## src/rtl/harry_pkg.sv

```systemverilog
// Shared types for the Harry sprite animation path.
// Latency: n/a (types and constants only).
// Backpressure: n/a.
package harry_pkg;

    // Sprite ROM frame codes; values 10-15 are never produced.
    typedef enum logic [3:0] {
        HS_STAND  = 4'd0,
        HS_JUMP   = 4'd1,
        HS_RUN1   = 4'd2,
        HS_RUN2   = 4'd3,
        HS_RUN3   = 4'd4,
        HS_RUN4   = 4'd5,
        HS_RUN5   = 4'd6,
        HS_VINE   = 4'd7,
        HS_CLIMB1 = 4'd8,
        HS_CLIMB2 = 4'd9
    } harry_state_t;

    typedef enum logic [2:0] {
        M_STAND,
        M_RUN,
        M_JUMP,
        M_VINE,
        M_CLIMB
    } mode_t;

    localparam int RUN_PHASES = 5;

endpackage

```

## src/rtl/frame_div.sv

```systemverilog
// Frame-tick divider: counts enabled ticks and pulses wrap on the tick where it rolls over.
// Latency: wrap is combinational from the current count, qualified by tick/en/clr.
// Backpressure: none; advances only on Clk edges with tick=1.
// Ports: Clk, Reset_n (async, active-low), tick (frame strobe), en (count enable),
//        clr (synchronous clear on tick, overrides en), wrap (rollover pulse).
module frame_div #(
    parameter int DIV = 4
) (
    input  logic Clk,
    input  logic Reset_n,
    input  logic tick,
    input  logic en,
    input  logic clr,
    output logic wrap
);

    localparam int W = (DIV > 1) ? $clog2(DIV) : 1;

    logic [W-1:0] cnt;
    logic         at_end;

    assign at_end = (cnt == W'(DIV - 1));
    assign wrap   = tick & en & ~clr & at_end;

    always_ff @(posedge Clk or negedge Reset_n) begin
        if (!Reset_n) begin
            cnt <= '0;
        end else if (tick) begin
            if (clr) begin
                cnt <= '0;
            end else if (en) begin
                cnt <= at_end ? '0 : cnt + W'(1);
            end
        end
    end

endmodule

```

## src/rtl/harry_anim_ctrl.sv

```systemverilog
// Harry animation sequencer: turns keys and physics flags into the 4-bit sprite frame code.
// Latency: one Clk after a sampled frame_tick, all outputs registered.
// Backpressure: none; every register holds on Clk edges without frame_tick.
// Ports: Clk, Reset_n (async, active-low), frame_tick, key_left/right/jump, climb_move,
//        on_ground/vine/ladder in; harry_state (sprite code), facing_left, jump_active out.
module harry_anim_ctrl #(
    parameter int RUN_DIV     = 4,
    parameter int CLIMB_DIV   = 8,
    parameter int JUMP_FRAMES = 32
) (
    input  logic       Clk,
    input  logic       Reset_n,
    input  logic       frame_tick,
    input  logic       key_left,
    input  logic       key_right,
    input  logic       key_jump,
    input  logic       climb_move,
    input  logic       on_ground,
    input  logic       on_vine,
    input  logic       on_ladder,
    output logic [3:0] harry_state,
    output logic       facing_left,
    output logic       jump_active
);

    import harry_pkg::*;

    mode_t        mode, mode_nxt;
    harry_state_t state_nxt;
    logic         jump_prev;
    logic [7:0]   jump_cnt, jump_cnt_nxt;
    logic [2:0]   run_phase, run_phase_nxt;
    logic         climb_frame, climb_frame_nxt;
    logic         facing_nxt;
    logic         jump_rise, dir, jump_hold, mode_legal, jump_entry;
    logic         run_clr, run_wrap, climb_clr, climb_wrap;

    assign jump_rise = key_jump & ~jump_prev;
    assign dir       = key_left ^ key_right;

    // Mode selection in priority order. A jump is held until its minimum
    // duration has elapsed and the feet are back on the floor.
    always_comb begin
        jump_hold  = 1'b0;
        mode_legal = 1'b1;
        mode_nxt   = M_STAND;
        case (mode)
            M_STAND, M_RUN, M_VINE, M_CLIMB: jump_hold = 1'b0;
            M_JUMP:  jump_hold = !((jump_cnt == 8'd0) && on_ground);
            default: mode_legal = 1'b0;
        endcase
        if (!mode_legal)                mode_nxt = M_STAND;
        else if (on_vine)               mode_nxt = M_VINE;
        else if (on_ladder)             mode_nxt = M_CLIMB;
        else if (jump_hold)             mode_nxt = M_JUMP;
        else if (jump_rise && on_ground) mode_nxt = M_JUMP;
        else if (dir)                   mode_nxt = M_RUN;
        else                            mode_nxt = M_STAND;
    end

    // A fresh jump can start on the very tick the previous one lands.
    assign jump_entry = (mode_nxt == M_JUMP) && !jump_hold;

    // Cadence counters restart on entry and stay cleared outside their mode.
    assign run_clr   = (mode_nxt != M_RUN)   || (mode != M_RUN);
    assign climb_clr = (mode_nxt != M_CLIMB) || (mode != M_CLIMB);

    frame_div #(.DIV(RUN_DIV)) u_run_div (
        .Clk     (Clk),
        .Reset_n (Reset_n),
        .tick    (frame_tick),
        .en      (1'b1),
        .clr     (run_clr),
        .wrap    (run_wrap)
    );

    frame_div #(.DIV(CLIMB_DIV)) u_climb_div (
        .Clk     (Clk),
        .Reset_n (Reset_n),
        .tick    (frame_tick),
        .en      (climb_move),
        .clr     (climb_clr),
        .wrap    (climb_wrap)
    );

    always_comb begin
        jump_cnt_nxt = jump_cnt;
        if (jump_entry)
            jump_cnt_nxt = 8'(JUMP_FRAMES - 1);
        else if ((mode_nxt == M_JUMP) && (jump_cnt != 8'd0))
            jump_cnt_nxt = jump_cnt - 8'd1;

        run_phase_nxt = run_phase;
        if (run_clr)
            run_phase_nxt = 3'd0;
        else if (run_wrap)
            run_phase_nxt = (run_phase == 3'(RUN_PHASES - 1)) ? 3'd0 : run_phase + 3'd1;

        climb_frame_nxt = climb_frame;
        if (climb_clr)
            climb_frame_nxt = 1'b0;
        else if (climb_wrap)
            climb_frame_nxt = ~climb_frame;

        // Mirroring freezes while hanging on a vine or ladder.
        facing_nxt = facing_left;
        if (dir && (mode_nxt != M_VINE) && (mode_nxt != M_CLIMB))
            facing_nxt = key_left;

        state_nxt = HS_STAND;
        case (mode_nxt)
            M_STAND: state_nxt = HS_STAND;
            M_JUMP:  state_nxt = HS_JUMP;
            M_RUN:   state_nxt = harry_state_t'(4'(HS_RUN1) + 4'(run_phase_nxt));
            M_VINE:  state_nxt = HS_VINE;
            M_CLIMB: state_nxt = climb_frame_nxt ? HS_CLIMB2 : HS_CLIMB1;
            default: state_nxt = HS_STAND;
        endcase
    end

    always_ff @(posedge Clk or negedge Reset_n) begin
        if (!Reset_n) begin
            mode        <= M_STAND;
            jump_prev   <= 1'b0;
            jump_cnt    <= 8'd0;
            run_phase   <= 3'd0;
            climb_frame <= 1'b0;
            harry_state <= 4'd0;
            facing_left <= 1'b0;
            jump_active <= 1'b0;
        end else if (frame_tick) begin
            mode        <= mode_nxt;
            jump_prev   <= key_jump;
            jump_cnt    <= jump_cnt_nxt;
            run_phase   <= run_phase_nxt;
            climb_frame <= climb_frame_nxt;
            harry_state <= state_nxt;
            facing_left <= facing_nxt;
            jump_active <= (mode_nxt == M_JUMP);
        end
    end

endmodule

```

## config.mk

```make
export PLATFORM = asap7
export DESIGN_NAME = harry_anim_ctrl
export DESIGN_NICKNAME = d
export VERILOG_FILES = /design/src/rtl/harry_pkg.sv /design/src/rtl/frame_div.sv /design/src/rtl/harry_anim_ctrl.sv
export SDC_FILE = /design/constraint.sdc
export NUM_CORES = 1
export LEC_CHECK = 0
export BUFFER_PORTS_ARGS = -buffer_cell BUFx2_ASAP7_75t_R
export CORE_MARGIN = 0.75
export CORE_UTILIZATION = 55
export CORNER = TC
export DETAILED_ROUTE_END_ITERATION = 10
export GPL_ROUTABILITY_DRIVEN = 0
export PLACE_DENSITY = 0.77
export SETUP_SLACK_MARGIN = 5.0
export SKIP_CTS_REPAIR_TIMING = 1
export SLEW_MARGIN = 20
export SYNTH_ARGS = -nofsm -noshare
export SYNTH_HDL_FRONTEND = slang
export SYNTH_SLANG_ARGS = --single-unit
```

## constraint.sdc

```tcl
# times in ps, capacitances in fF
create_clock -name Clk -period 720 [get_ports Clk]
set_input_delay 216 -clock Clk [delete_from_list [all_inputs] [get_ports Clk]]
set_output_delay 216 -clock Clk [all_outputs]
set_load 1 [all_outputs]
```

## asap7_excerpts/config.mk

```make
# Some lines of asap7/config.mk
# The design's config.mk overrides what is set with ?=.
export DONT_USE_CELLS          = *x1p*_ASAP7* *xp*_ASAP7*
export DONT_USE_CELLS          += SDF* ICG*
export IO_PLACER_H             ?= M4
export IO_PLACER_V             ?= M5
export PLACE_DENSITY ?= 0.60
export MIN_ROUTING_LAYER       ?= M2
export MIN_CLK_ROUTING_LAYER   ?= M4
export MAX_ROUTING_LAYER       ?= M7
```

## asap7_excerpts/tech.lef

```lef
# Some lines of asap7/lef/asap7_tech_1x_201209.lef
LAYER M2
  TYPE ROUTING ;
  DIRECTION HORIZONTAL ;
  WIDTH 0.018 ;
  PITCH 0.045 0.036 ;
END M2
LAYER M3
  TYPE ROUTING ;
  DIRECTION VERTICAL ;
  PITCH 0.036 ;
  WIDTH 0.018 ;
END M3
LAYER M4
  TYPE ROUTING ;
  DIRECTION HORIZONTAL ;
  PITCH 0.048 ;
  WIDTH 0.024 ;
END M4
LAYER M5
  TYPE ROUTING ;
  DIRECTION VERTICAL ;
  PITCH 0.048 ;
  WIDTH 0.024 ;
END M5
LAYER M6
  TYPE ROUTING ;
  DIRECTION HORIZONTAL ;
  PITCH 0.064 ;
  WIDTH 0.032 ;
END M6
LAYER M7
  TYPE ROUTING ;
  DIRECTION VERTICAL ;
  PITCH 0.064 ;
  WIDTH 0.032 ;
  TYPE ROUTING ;
  DIRECTION VERTICAL ;
END M7
# Some lines of asap7/lef/asap7sc7p5t_28_R_1x_220121a.lef
SITE asap7sc7p5t
  CLASS CORE ;
  SIZE 0.054 BY 0.270 ;
END asap7sc7p5t
```

## asap7_excerpts/setRC.tcl

```tcl
# Some lines of asap7/setRC.tcl
# Resistance in kohm and capacitance in fF, per um of wire. Final timing uses extracted values instead.
set_layer_rc -layer M2 -resistance 4.62311E-02 -capacitance 1.84542E-01
set_layer_rc -layer M3 -resistance 3.63251E-02 -capacitance 1.53955E-01
set_layer_rc -layer M4 -resistance 2.03083E-02 -capacitance 1.89434E-01
set_layer_rc -layer M5 -resistance 1.93005E-02 -capacitance 1.71593E-01
set_layer_rc -layer M6 -resistance 1.18619E-02 -capacitance 1.76146E-01
set_layer_rc -layer M7 -resistance 1.25311E-02 -capacitance 1.47030E-01
set_wire_rc -signal -resistance 3.23151E-02 -capacitance 1.73323E-01
set_wire_rc -clock -resistance 5.13971E-02 -capacitance 1.44549E-01
```

## asap7_excerpts/cells.lib

```liberty
/* An excerpt, not the whole library; the values are those that the flow read. Cells: for some kinds
   of gate, the type with the most total area after synthesis (run 1). It also covers part of the
   worst setup path after synthesis (run 1). Delay tables are given for some arcs of that path.
   Units and nominal conditions, the same in each file, are given once. Everything else is left out.
   */
/* asap7/lib/NLDM/asap7sc7p5t_AO_RVT_TT_nldm_211120.lib.gz */
library (asap7sc7p5t_AO_RVT_TT_nldm_211120) {
  delay_model : table_lookup;
  capacitive_load_unit (1,ff);
  leakage_power_unit : "1pW";
  time_unit : "1ps";
  voltage_unit : "1V";
  input_threshold_pct_fall : 50;
  input_threshold_pct_rise : 50;
  nom_temperature : 25;
  nom_voltage : 0.7;
  output_threshold_pct_fall : 50;
  output_threshold_pct_rise : 50;
  slew_lower_threshold_pct_fall : 10;
  slew_lower_threshold_pct_rise : 10;
  slew_upper_threshold_pct_fall : 90;
  slew_upper_threshold_pct_rise : 90;
  operating_conditions (PVT_0P7V_25C) {
    process : 1;
    temperature : 25;
    voltage : 0.7;
  }
  cell (AO21x1_ASAP7_75t_R) {
    area : 0.08748;
    leakage_power () {
      value : 121.333;
    }
    pin (Y) {
      direction : output;
      function : "(A1 * A2) + (B)";
      max_capacitance : 46.08;
    }
    pin (A1) {
      direction : input;
      capacitance : 0.556025;
      rise_capacitance : 0.556025;
      fall_capacitance : 0.547479;
    }
    pin (A2) {
      direction : input;
      capacitance : 0.57002;
      rise_capacitance : 0.57002;
      fall_capacitance : 0.56961;
    }
    pin (B) {
      direction : input;
      capacitance : 0.570737;
      rise_capacitance : 0.56451;
      fall_capacitance : 0.570737;
    }
  }
}
/* asap7/lib/NLDM/asap7sc7p5t_INVBUF_RVT_TT_nldm_220122.lib.gz */
library (asap7sc7p5t_INVBUF_RVT_TT_nldm_211120) {
  lu_table_template (delay_template_7x7_x1) {
    variable_1 : input_net_transition;
    variable_2 : total_output_net_capacitance;
  }
  cell (BUFx2_ASAP7_75t_R) {
    area : 0.0729;
    pin (Y) {
      direction : output;
      function : "A";
      max_capacitance : 92.16;
      timing () {
        related_pin : "A";
        timing_sense : positive_unate;
        timing_type : combinational;
        cell_fall (delay_template_7x7_x1) {
          index_1 ("5, 10, 20, 40, 80, 160, 320");
          index_2 ("1.44, 2.88, 5.76, 11.52, 23.04, 46.08, 92.16");
          values ( \
            "18.469, 21.5177, 26.7805, 36.4587, 55.2937, 92.8053, 167.651", \
            "20.1543, 23.2247, 28.4881, 38.1668, 57.0363, 94.5265, 169.396", \
            "23.8343, 26.8191, 32.0155, 41.7962, 60.6564, 98.2173, 173.081", \
            "30.2713, 33.4216, 38.7057, 48.4234, 67.1997, 104.667, 179.54", \
            "39.1506, 42.5447, 48.1008, 57.9234, 76.8625, 114.324, 189.127", \
            "51.4428, 55.2048, 61.1634, 71.2342, 90.1515, 127.804, 202.553", \
            "67.8243, 72.1925, 78.8022, 89.4095, 108.375, 145.638, 220.33" \
          );
        }
      }
    }
    pin (A) {
      direction : input;
      capacitance : 0.534279;
      rise_capacitance : 0.534279;
      fall_capacitance : 0.53423;
    }
  }
}
/* asap7/lib/NLDM/asap7sc7p5t_OA_RVT_TT_nldm_211120.lib.gz */
library (asap7sc7p5t_OA_RVT_TT_nldm_211120) {
  cell (OA211x2_ASAP7_75t_R) {
    area : 0.11664;
    leakage_power () {
      value : 158.446;
    }
    pin (Y) {
      direction : output;
      function : "(A1 * B * C) + (A2 * B * C)";
      max_capacitance : 92.16;
    }
    pin (A1) {
      direction : input;
      capacitance : 0.488092;
      rise_capacitance : 0.483123;
      fall_capacitance : 0.488092;
    }
    pin (A2) {
      direction : input;
      capacitance : 0.516908;
      rise_capacitance : 0.516651;
      fall_capacitance : 0.516908;
    }
    pin (B) {
      direction : input;
      capacitance : 0.393812;
      rise_capacitance : 0.393812;
      fall_capacitance : 0.387549;
    }
    pin (C) {
      direction : input;
      capacitance : 0.404454;
      rise_capacitance : 0.404454;
      fall_capacitance : 0.395856;
    }
  }
}
/* asap7/lib/NLDM/asap7sc7p5t_SEQ_RVT_TT_nldm_220123.lib */
library (asap7sc7p5t_SEQ_RVT_TT_nldm_220123) {
  cell (DFFASRHQNx1_ASAP7_75t_R) {
    area : 0.37908;
    leakage_power () {
      value : 288.555;
    }
    pin (QN) {
      direction : output;
      function : "IQN";
      max_capacitance : 46.08;
    }
    pin (CLK) {
      direction : input;
      capacitance : 0.462899;
      rise_capacitance : 0.462899;
      fall_capacitance : 0.461096;
    }
    pin (D) {
      direction : input;
      capacitance : 0.561679;
      rise_capacitance : 0.561679;
      fall_capacitance : 0.558755;
    }
    pin (RESETN) {
      direction : input;
      capacitance : 0.73979;
      rise_capacitance : 0.73979;
      fall_capacitance : 0.737324;
    }
    pin (SETN) {
      direction : input;
      capacitance : 1.07945;
      rise_capacitance : 1.07724;
      fall_capacitance : 1.07945;
    }
    ff (IQN,IQNN) {
      clear : "!SETN";
      clocked_on : "CLK";
      next_state : "!D";
      preset : "!RESETN";
    }
  }
}
/* asap7/lib/NLDM/asap7sc7p5t_SIMPLE_RVT_TT_nldm_211120.lib.gz */
library (asap7sc7p5t_SIMPLE_RVT_TT_nldm_211120) {
  lu_table_template (delay_template_7x7_x1) {
    variable_1 : input_net_transition;
    variable_2 : total_output_net_capacitance;
  }
  cell (NAND2x1_ASAP7_75t_R) {
    area : 0.08748;
    pin (Y) {
      direction : output;
      function : "(!A) + (!B)";
      max_capacitance : 46.08;
      timing () {
        related_pin : "B";
        timing_sense : negative_unate;
        timing_type : combinational;
        cell_rise (delay_template_7x7_x1) {
          index_1 ("5, 10, 20, 40, 80, 160, 320");
          index_2 ("0.72, 1.44, 2.88, 5.76, 11.52, 23.04, 46.08");
          values ( \
            "8.419, 11.4826, 17.3441, 28.825, 51.5979, 97.0323, 187.847", \
            "10.162, 13.1686, 19.0423, 30.5922, 53.3917, 98.8044, 189.635", \
            "13.3084, 16.7799, 22.6515, 34.1504, 57.0868, 102.469, 193.251", \
            "17.7759, 22.5123, 29.8862, 41.8162, 64.6018, 110.272, 200.694", \
            "24.1527, 30.6965, 40.686, 55.8825, 79.3889, 124.63, 215.237", \
            "33.4962, 42.2914, 56.0224, 77.1194, 108.249, 155.287, 246.146", \
            "47.5216, 58.9688, 78.0247, 106.629, 149.89, 212.137, 307.112" \
          );
        }
      }
    }
    pin (A) {
      direction : input;
      capacitance : 0.990183;
      rise_capacitance : 0.990183;
      fall_capacitance : 0.953971;
    }
    pin (B) {
      direction : input;
      capacitance : 0.990331;
      rise_capacitance : 0.988843;
      fall_capacitance : 0.990331;
    }
  }
  cell (OR4x1_ASAP7_75t_R) {
    area : 0.10206;
    pin (Y) {
      direction : output;
      function : "(A) + (B) + (C) + (D)";
      max_capacitance : 46.08;
      timing () {
        related_pin : "D";
        timing_sense : positive_unate;
        timing_type : combinational;
        cell_fall (delay_template_7x7_x1) {
          index_1 ("5, 10, 20, 40, 80, 160, 320");
          index_2 ("0.72, 1.44, 2.88, 5.76, 11.52, 23.04, 46.08");
          values ( \
            "36.674, 40.7448, 47.3437, 58.3922, 78.1093, 115.792, 190.54", \
            "37.6846, 41.7428, 48.3407, 59.393, 79.099, 116.809, 191.546", \
            "39.549, 43.6281, 50.2253, 61.2706, 80.98, 118.685, 193.412", \
            "42.9612, 47.0284, 53.5922, 64.6341, 84.3385, 122.039, 196.768", \
            "47.8582, 52.0525, 58.8766, 70.0989, 89.9795, 127.712, 202.461", \
            "54.7942, 59.236, 66.3184, 77.8726, 98.0583, 136.125, 210.858", \
            "65.7483, 70.5089, 78.165, 90.1969, 110.737, 148.931, 224.166" \
          );
        }
      }
    }
    pin (A) {
      direction : input;
      capacitance : 0.596175;
      rise_capacitance : 0.596175;
      fall_capacitance : 0.592498;
    }
    pin (B) {
      direction : input;
      capacitance : 0.551855;
      rise_capacitance : 0.541074;
      fall_capacitance : 0.551855;
    }
    pin (C) {
      direction : input;
      capacitance : 0.547777;
      rise_capacitance : 0.537029;
      fall_capacitance : 0.547777;
    }
    pin (D) {
      direction : input;
      capacitance : 0.567232;
      rise_capacitance : 0.554792;
      fall_capacitance : 0.567232;
    }
  }
}
```

; Cells and area after synthesis (run 1), for the excerpt's cell types
[synth_cell_usage]
columns = cell_type, count, total_area_um2
row1 = DFFASRHQNx1, 27, 10.235
row2 = AO21x1, 20, 1.750
row3 = OA211x2, 12, 1.400
row4 = NAND2x1, 7, 0.612
row5 = OR4x1, 5, 0.510
row6 = BUFx2, 6, 0.437
row7 = types not in the excerpt (34), 122, 11.664
row8 = total, 199, 26.608

; Cell delays on the worst setup path before layout (run 1)
; OpenSTA, ideal clock, no wires.
[synth_path_start]
path_kind = input-to-reg
port_arrival_ps = 216.0
[synth_arcs]
columns = cell_type, pins, edges, in_slew_ps, output_load_fF, arc_delay_ps
row1 = BUFx2, A->Y, fall->fall, 0.0, 5.08, 23.8
row2 = INVx1, A->Y, fall->rise, 21.4, 1.89, 17.6
row3 = AND4x1, C->Y, rise->rise, 21.7, 5.00, 52.4
row4 = NAND2x1, B->Y, rise->fall, 50.8, 1.52, 18.5
row5 = OR4x1, D->Y, fall->fall, 22.0, 0.99, 41.4
row6 = NAND2x1, B->Y, fall->rise, 16.4, 0.56, 11.4
[synth_path_end]
arrival_time_ps = 381.2
required_ps = 698.5
slack_ps = 317.3

==> metrics.md, run 1 <==
| Metric | Value |
|---|---|
| Commonest cells in the synthesized netlist | `30 x INVx1, 27 x DFFASRHQNx1, 20 x AO21x1` |
| Place WS | `230 ps` |
| M2 wire length | `195 um` |
| Mapped Cells | `199` |
| Worst EP arrival | `474 ps` |
| Worst min-delay path class | `reg -> reg` |
| Largest net degree at the start of global routing | `29` |
| Status | `complete, no violations` |
| DRC | `0` |
| CTS sink count | `27` |
| Main combinational cell family by area after synthesis | `compound AO/OA/AOI/OAI gates` |
| TritonCTS Buffers | `3` |
| Antenna-violating nets left | `0` |
| Final Max Tran Viols | `0` |
| CTS tree | `built` |
| Final Skew | `5.39 ps` |
| Crit path time final | `436 ps` |
| Residual overflow from global routing | `0` |
| # Max-Cap Violations | `0` |
| Leak | `19.8 nW` |
| Share of layout cells above drive strength 1 | `27.1%` |
| Ports | `16` |
| Via count | `1929` |
| Syn_area_per_cell | `0.134 um^2` |
| RSZ-0062 raised after global routing | `no` |
| Hold Fails Final Rpt | `0` |
| CP Max Fanout | `28` |
| Clock-pin transition on the worst setup and hold timing paths | `49 ps` |
| Area growth syn-to-layout | `12.5%` |
| Top layer in use | `M5` |
| CTS Root Cell | `BUFx2` |
| CP required | `758 ps` |
| ANT cells | `0` |
| Library cells used by synthesis | `40` |
| Critical path class | `in -> reg` |
| Avg WL per Cell | `1.54 um` |
| Final Setup Violations | `0` |
| Top-area cell type share of the netlist area | `38.5%` |
| Multi-input logic area | `14.3 um^2` |
| PortBufs | `15` |
| Vias in the first global route | `1724` |
| DRT iter0 DRCs | `18` |
| Hpwl dp | `325 um` |
| Max VDD drop | `0.816 mV` |
| Synthesized area | `26.6 um^2` |
| Floorplan die width | `8.46 um` |
| Startpoint Class | `input port` |
| Standard-cell rows | `25` |
| Setup ws final | `284 ps` |
| Worst slew pin tran | `119 ps` |
| CP Capture Type | `flop` |
| Setup TNS | `0 ps` |
| PwrDens | `3360 nW/um^2` |
| Die area | `71.5 um^2` |
| Simple-gate share of the synthesized area | `25.3%` |
| Vias per cell | `6.74` |
| Fillers | `291` |
| Yosys warning total | `1` |
| Total Wirelength | `441 um` |
| Final period utilization | `60.5%` |
| Starting Density | `57.0%` |
| FF/Latch Area | `10.2 um^2` |
| M3 wire len | `201 um` |
| Leading area contributor after synthesis | `DFFASRHQNx1` |
| Worst skew pair latency | `52 ps` |
| Core area | `46.7 um^2` |
| First-pass GRT wire length | `752 um` |
| Gr usage total | `8.26%` |
| XOR/XNOR Fraction of Synth Area | `1.21%` |
| Fmax | `2.30 GHz` |
| #FFs+latches synth | `27` |
| Fraction of registers with async set/reset | `100%` |
| Top-count cell post-synth | `INVx1` |
| Relative slew slack | `62.8%` |
| Die extent in y | `8.46 um` |
| Area contributors post-synth | `DFFASRHQNx1 38%, AO21x1 6.6%, OA211x2 5.3%, INVx1 4.9%, AND3x1 3.9%` |
| Wire length on M4 | `36 um` |
| Top_reg_cell synth | `DFFASRHQNx1` |
| Post-synthesis adder-cell area fraction | `0%` |
| Power Total | `0.000100 W` |
| DRT Pass-1 Iters | `2` |
| Seq/Total Area, Yosys | `38.5%` |
| Compound-Gate Fraction of Synth Area | `27.2%` |
| Final nets | `247` |
| Longest Clk Path Bufs | `2` |
| Htree depth | `1` |
[worst paths after layout]
path	slack, ps	start	to	cells past startpoint
max in group asynchronous	520	Reset_n	mode[1]	1
max reg2reg	414	jump_cnt[3]	harry_state[1]	5
min	56	jump_active	jump_active	1
max	284	frame_tick	harry_state[0]	6
min in group asynchronous	174	Reset_n	jump_cnt[1]	1
min reg2reg	56	jump_active	jump_active	1
[flip-flops by register name, summed over array words and instances (netlist names)]
register         count
jump_cnt             8
harry_state          4
u_climb_div.cnt      3
run_phase            3
jump_active          1
facing_left          1
climb_frame          1
u_run_div.cnt        2
jump_prev            1
mode                 3
[where the power goes]
group | switching, W | internal [W]
logic | 0.0000176 | 0.0000143
registers | 0.00000796 | 0.0000414
clock network | 0.0000141 | 0.00000507
total | 0.0000397 | 0.0000608
[metal layers]
layer | up-vias | track usage, %
M2 | 1059 | 22.0
M5 | 0 | 1.77
M7 | - | 0
M6 | 0 | 0
M3 | 98 | 15.1
M1 | 763 | -
M4 | 9 | 1.62
[area by class of cell]
class                           instances  share of cell area (%)
Sequential cell                        27                    34.2
Clock inverter                          1                   0.292
Tap cell                               50                    4.87
Clock buffer                            3                   0.731
Tie cell                               27                    3.95
Multi-Input combinational cell        132                    47.7
Timing Repair Buffer                   15                    3.65
Inverter                               31                    4.58
[metrics by stage]
| stage | hold WS (ps) | instances | instance area [um^2] | utilization, % |
|---|---|---|---|---|
| global placement | 58.2 | 282 | 29.6 | 63.5 |
| floorplan | 55.2 | 225 | 27.7 | - |
| CTS | 57.1 | 286 | 29.9 | 64.2 |
| finish | 56.1 | 286 | 29.9 | 64.2 |
| detailed placement | 58.6 | 282 | 29.6 | 63.5 |
| global route | 58.7 | 286 | 29.9 | 64.2 |
[placed cells by master, fill, tap and decap left out, drive strengths merged, types with 6 or more instances in the layout]
cell type  count
AND3          14
OA21           8
INV           32
OAI21          6
OR4            6
DFFASRHQN     27
TIEHI         27
OA211         12
AO21          24
NAND2          7
AND4          10
BUF           18
NOR2           8
[critical path, stage by stage]
cell and delay [ps]:
BUFx2 59, INVx2 56, OR5x1 57, XNOR2x2 32
AO221x1 24, OA22x2 22
[logic make-up after synthesis]
| logic type | after synthesis |
|---|---|
| flops | 27 |
| buf+inv | 39 |
| simple gates | 65 |
| xor+xnor | 2 |
| compound gates | 65 |
| other cells | 1 |
No activity file was read; power rests on OpenSTA's default activity.
==> inputs of run 2 (changes only) <==
==> constraint.sdc (replaced) <==
# times in ps, capacitances in fF
create_clock -name Clk -period 455 [get_ports Clk]
set_input_delay 136.5 -clock Clk [delete_from_list [all_inputs] [get_ports Clk]]
set_output_delay 136.5 -clock Clk [all_outputs]
set_load 1 [all_outputs]
==> run 2 against run 1 <==
  * Wire length rose by 5.4%
  * Cell area rose by 0.24%
  * Non-clock buffer count grew 1
  * Clock-buffer cell count is 1 higher
  * Die area stayed put
  * Utilization grew 0.16 points
  * Critical path depth unchanged
  * Power up 58%
  * Largest cell class unchanged
  * Largest power group unchanged
  * Highest routed layer unchanged
==> metrics.md, run 2 (synthesis results as in run 1) <==
| Metric | Value |
|---|---|
| Final period utilization | `68.3%` |
| Max VDD drop | `1.42 mV` |
| Total Wirelength | `465 um` |
| Hpwl dp | `346 um` |
| Final Max Tran Viols | `0` |
| Startpoint Class | `input port` |
| TritonCTS Buffers | `3` |
| CTS tree | `built` |
| Crit path to | `harry_state[0]` |
| Largest net degree at the start of global routing | `28` |
| CTS Root Cell | `BUFx2` |
| Largest regs | `jump_cnt: 8 flops, harry_state: 4 flops` |
| Htree depth | `1` |
| Worst slew pin tran | `116 ps` |
| Longest Clk Path Bufs | `2` |
| Worst min-delay path class | `reg -> reg` |
| Final nets | `248` |
| Fmax | `3.22 GHz` |
| Standard-cell rows | `25` |
| Clock-pin transition on the worst setup and hold timing paths | `44 ps` |
| # Max-Cap Violations | `0` |
| Area growth syn-to-layout | `12.8%` |
| R2R Path End | `harry_state[1]` |
| RSZ-0062 raised after global routing | `no` |
| Starting Density | `57.0%` |
| Worst r2r src | `jump_cnt[3]` |
| Core area | `46.7 um^2` |
| ANT cells | `0` |
| DRC | `0` |
| Worst EP arrival | `347 ps` |
| Final Setup Violations | `0` |
| Critical path class | `in -> reg` |
| Setup TNS | `0 ps` |
| Final Skew | `4.64 ps` |
| Relative slew slack | `63.7%` |
| DRT Pass-1 Iters | `3` |
| Floorplan die width | `8.46 um` |
| Hold Fails Final Rpt | `0` |
| Antenna-violating nets left | `0` |
| R2R Setup Slk | `151 ps` |
| Layout Utilization | `64.3%` |
| Max reg flops | `8` |
| Die extent in y | `8.46 um` |
| DRT iter0 DRCs | `37` |
| Most flops, register | `jump_cnt` |
| First-pass GRT wire length | `771 um` |
| Avg WL per Cell | `1.62 um` |
| PwrDens | `5300 nW/um^2` |
| CTS sink count | `27` |
| Worst skew pair latency | `51 ps` |
| Crit path time final | `311 ps` |
| PortBufs | `15` |
| Residual overflow from global routing | `0` |
| Worst-case reg-to-reg path depth | `5` |
| Vias in the first global route | `1759` |
| Via count | `1992` |
| Critical path origin | `frame_tick` |
| Die area | `71.5 um^2` |
| Status | `complete, no violations` |
| Gr usage total | `8.62%` |
| Commonest non-fill, non-tap cells in the layout | `30 x INVx1, 27 x DFFASRHQNx1, 27 x TIEHIx1` |
| Fillers | `286` |
| CP Capture Type | `flop` |
| CP required | `492 ps` |
| Ports | `16` |
| Most common cell after layout, fill and taps aside | `INVx1` |
| CP Max Fanout | `17` |
| Share of layout cells above drive strength 1 | `27.4%` |
| Leak | `19.9 nW` |
| Vias per cell | `6.94` |
[run 2: cell count changes in the layout (fill, tap and decap cells not counted)]
cell	before	now
INVx4	1	0
BUFx2	18	19
BUFx3	0	1
[run 2: area by class of cell]
| cell class | count | area, um^2 | area share (%) |
|---|---|---|---|
| flip-flops and latches | 27 | 10.2 | 34.1 |
| inverters | 31 | 1.37 | 4.57 |
| repair buffers | 16 | 1.18 | 3.94 |
| multi-input cells | 132 | 14.3 | 47.6 |
| clock buffers | 4 | 0.292 | 0.972 |
| well taps | 50 | 1.46 | 4.86 |
| tie cells | 27 | 1.18 | 3.94 |
[run 2: critical path, cell delays in order]
cell and delay (ps):
BUFx2 34, INVx2 39, OR5x1 55, XNOR2x2 32, AO221x1 25, OA22x2 23
[run 2: metal layers]
metal	routed length (um)	up-vias	global-route usage, %
M7	0	-	0
M3	225	105	15.9
M6	0	0	0
M4	39	12	1.80
M2	191	1109	22.4
M5	8	0	2.08
M1	-	766	-
[run 2: worst min path at each step]
stage	to	cells past startpoint	from	slack [ps]
finish	jump_active	1	jump_active	58
global route	jump_active	1	jump_active	62
CTS	jump_active	1	jump_active	59
floorplan	jump_active	1	jump_active	55
detailed placement	jump_active	1	jump_active	61
global placement	jump_active	1	jump_active	59
[run 2: power breakdown]
| part | switching [W] | total, W | internal [W] | leakage, nW |
|---|---|---|---|---|
| Combinational | 0.0000283 | 0.0000511 | 0.0000228 | 15.2 |
| Clock | 0.0000205 | 0.0000296 | 0.00000902 | 0.273 |
| Sequential | 0.0000126 | 0.0000782 | 0.0000656 | 4.40 |
| Total | 0.0000615 | 0.000159 | 0.0000974 | 19.9 |
[run 2: per-stage QoR]
step | instance area [um^2] | hold slack [ps] | worst slack [ps] | total power [W] | std cells
finish | 30.0 | 57.5 | 144 | 0.000159 | 287
global route | 30.0 | 62.3 | 138 | 0.000165 | 287
CTS | 30.0 | 58.8 | 145 | 0.000159 | 287
detailed placement | 29.7 | 60.5 | 89.8 | 0.000131 | 283
global placement | 29.7 | 59.1 | 92.8 | 0.000130 | 283
floorplan | 27.7 | 55.2 | 132 | 0.000122 | 225
==> inputs of run 3 (changes only) <==
--- a/config.mk
+++ b/config.mk
@@ -5,6 +5,7 @@
 export SDC_FILE = /design/constraint.sdc
 export NUM_CORES = 1
 export LEC_CHECK = 0
+export ABC_AREA = 1
 export BUFFER_PORTS_ARGS = -buffer_cell BUFx2_ASAP7_75t_R
 export CORE_MARGIN = 0.75
 export CORE_UTILIZATION = 55
==> constraint.sdc (replaced) <==
# times in ps, capacitances in fF
create_clock -name Clk -period 330 [get_ports Clk]
set_input_delay 99 -clock Clk [delete_from_list [all_inputs] [get_ports Clk]]
set_output_delay 99 -clock Clk [all_outputs]
set_load 1 [all_outputs]
==> run 3 against run 2 <==
  * Synthesized cell count grew 1.0%
  * First-iteration DRC count is 73% lower
  * Critical path type is now reg -> reg
  * Clock skew is 1.0 ps higher
  * Die area fell by 0.99%
  * Synthesized area shrank 1.2%
  * Final cell count grew 5.6%
  * Critical endpoint is now harry_state[2]
  * Hold slack got worse by 3.8 ps
  * Clock-buffer cell count decreased by 1
==> metrics.md, run 3 <==
| Metric | Value |
|---|---|
| Max VDD drop | `2.77 mV` |
| Total Wirelength | `404 um` |
| Critical path class | `reg -> reg` |
| Final Non-Filler Cells | `303` |
| Antenna-violating nets left | `0` |
| Status | `complete, no violations` |
| Top_reg_cell synth | `DFFASRHQNx1` |
| Htree depth | `1` |
| RSZ-0062 raised after global routing | `no` |
| Internal power | `0.000200 W` |
| Most flops, register | `jump_cnt` |
| Register share of total power | `34.8%` |
| #FFs+latches synth | `27` |
| # Max-Cap Violations | `0` |
| Worst EP arrival | `346 ps` |
| Final period utilization | `93.9%` |
| Die extent in y | `8.41 um` |
| CP Capture Type | `flop` |
| Syn_area_per_cell | `0.131 um^2` |
| Clock-pin transition on the worst setup and hold timing paths | `49 ps` |
| TritonCTS Buffers | `3` |
| Slowest stage cell, crit path | `DFFASRHQNx1` |
| Synthesized area | `26.3 um^2` |
| Seq/Total Area, Yosys | `38.9%` |
| Share of layout cells above drive strength 1 | `22.1%` |
| Area growth syn-to-layout | `17.2%` |
| Library cells used by synthesis | `27` |
| Final Setup Violations | `0` |
| CP Cell Sequence | `NAND2x2 > NOR2x2 > NAND2x2 > OAI21x1 > BUFx3 > NAND2x1 > AOI21x1 > NAND3x1 > OAI21x1 > AOI21x1` |
| Sw Ratio | `43.2%` |
| Mapped Cells | `201` |
| Final nets | `264` |
| Most common cell after layout, fill and taps aside | `INVx1` |
| Largest net degree at the start of global routing | `28` |
| Commonest non-fill, non-tap cells in the layout | `40 x INVx1, 27 x DFFASRHQNx1, 27 x TIEHIx1` |
| CTS tree | `built` |
| Leak | `19.7 nW` |
| Top-area cell type share of the netlist area | `38.9%` |
| DRT iter0 DRCs | `10` |
| Max incr delay on CP | `83 ps` |
| CTS Root Cell | `BUFx2` |
| Startpoint Class | `flop` |
| Power share of the combinational group | `53.2%` |
| Final Skew | `5.68 ps` |
| Final Max Tran Viols | `0` |
| Setup TNS | `0 ps` |
| Largest regs | `jump_cnt: 8 flops, harry_state: 4 flops` |
| Max reg flops | `8` |
| Yosys warning total | `1` |
| Hpwl dp | `319 um` |
| Floorplan die width | `8.41 um` |
| Leading area contributor after synthesis | `DFFASRHQNx1` |
| Worst skew pair latency | `54 ps` |
| CTS sink count | `27` |
| CP Max Fanout | `4` |
| Top-count cell post-synth | `INVx1` |
| Longest Clk Path Bufs | `2` |
| First-pass GRT wire length | `712 um` |
| Die area | `70.8 um^2` |
| Residual overflow from global routing | `0` |
| Clock power share | `12.0%` |
| Gr usage total | `8.01%` |
| Starting Density | `56.8%` |
| Worst min-delay path class | `reg -> reg` |
| DRC | `0` |
| Fmax | `3.23 GHz` |
| Hold Fails Final Rpt | `0` |
| PortBufs | `15` |
| Worst slew pin tran | `118 ps` |
| Switching power | `0.000152 W` |
| Vias per cell | `5.82` |
| Avg WL per Cell | `1.33 um` |
| Standard-cell rows | `25` |
| Core area | `46.3 um^2` |
| Relative slew slack | `63.1%` |
| Crit path time final | `310 ps` |
| DRT Pass-1 Iters | `2` |
| CP required | `366 ps` |
| Ports | `16` |
| ANT cells | `0` |
| Fraction of registers with async set/reset | `100%` |
| Commonest cells in the synthesized netlist | `40 x INVx1, 27 x DFFASRHQNx1, 22 x NAND2x1, 22 x NOR2x1, 16 x AO21x1` |
| Vias in the first global route | `1684` |
| Area contributors post-synth | `DFFASRHQNx1 39%, NAND2x1 7.3%, NOR2x1 7.3%, INVx1 6.7%, OAI21x1 6.7%` |
| Via count | `1763` |
| Placed cells | `297` |
| Fillers | `257` |
| PwrDens | `11400 nW/um^2` |
## run 3: worst max-delay path: cells and delay by family (launching register included)
kind            cells  cell delay [ps]
flops               1               83
buf+inv             1               25
simple gates        5              119
compound gates      4               61
## run 3: layout make-up
cell class / instances / area, um^2 / share of cell area (%)
timing repair buffer: 27 / 2.26 / 7.33
inverter: 40 / 1.75 / 5.68
clock buffer: 3 / 0.219 / 0.710
tap: 50 / 1.46 / 4.73
multi-input combinational: 128 / 13.6 / 44.2
tie: 27 / 1.18 / 3.83
clock inverter: 1 / 0.0875 / 0.284
sequential: 27 / 10.2 / 33.2
## run 3: cell families after synthesis
group / Yosys count / share of synthesized area [%]
AOI/OAI and AO/OA: 53 / 21.9
xor gates and xnor gates: 8 / 4.88
buffers and inverters: 45 / 9.04
DFF: 27 / 38.9
other: 1 / 0.166
and+or+nand+nor: 67 / 25.1
## run 3: layer usage
layer  up-vias  wire [um]  track usage (%)
M7           -          0                0
M6           0          0                0
M5           0         12             2.08
M4          17         20             1.50
M3          61        218             17.3
M2         969        152             17.8
M1         716          -                -
## run 3: final timing paths
path	startpoint	to	slack (ps)	cells past startpoint
setup / recovery	jump_cnt[1]	harry_state[2]	20	10
hold / removal	u_run_div.cnt[0]	u_run_div.cnt[0]	54	1
setup reg to reg	jump_cnt[1]	harry_state[2]	20	10
hold reg to reg	u_run_div.cnt[0]	u_run_div.cnt[0]	54	1
max in group asynchronous	Reset_n	u_run_div.cnt[0]	246	1
min in group asynchronous	Reset_n	jump_cnt[5]	56	1
## run 3: power groups by stage
stage / Sequential [W] / Clock, W / Combinational (W)
after floorplan: 0.000125 / 0 / 0.000157
after global placement: 0.000126 / 0 / 0.000180
after detailed placement: 0.000126 / 0 / 0.000182
after CTS: 0.000123 / 0.0000424 / 0.000182
after global routing: 0.000124 / 0.0000444 / 0.000199
final: 0.000123 / 0.0000422 / 0.000188
## run 3: metrics by stage
| step | total power [W] | utilization, % | setup WS, ps | cell area, um^2 | hold slack (ps) |
|---|---|---|---|---|---|
| after floorplan | 0.000282 | - | 17.6 | 27.4 | 54.8 |
| after global placement | 0.000305 | 65.5 | 10.9 | 30.3 | 55.9 |
| after detailed placement | 0.000308 | 65.5 | 7.66 | 30.3 | 56.5 |
| after CTS | 0.000348 | 66.2 | 15.4 | 30.6 | 53.9 |
| after global routing | 0.000367 | 66.6 | 5.28 | 30.8 | 55.9 |
| final | 0.000352 | 66.6 | 20.0 | 30.8 | 53.7 |
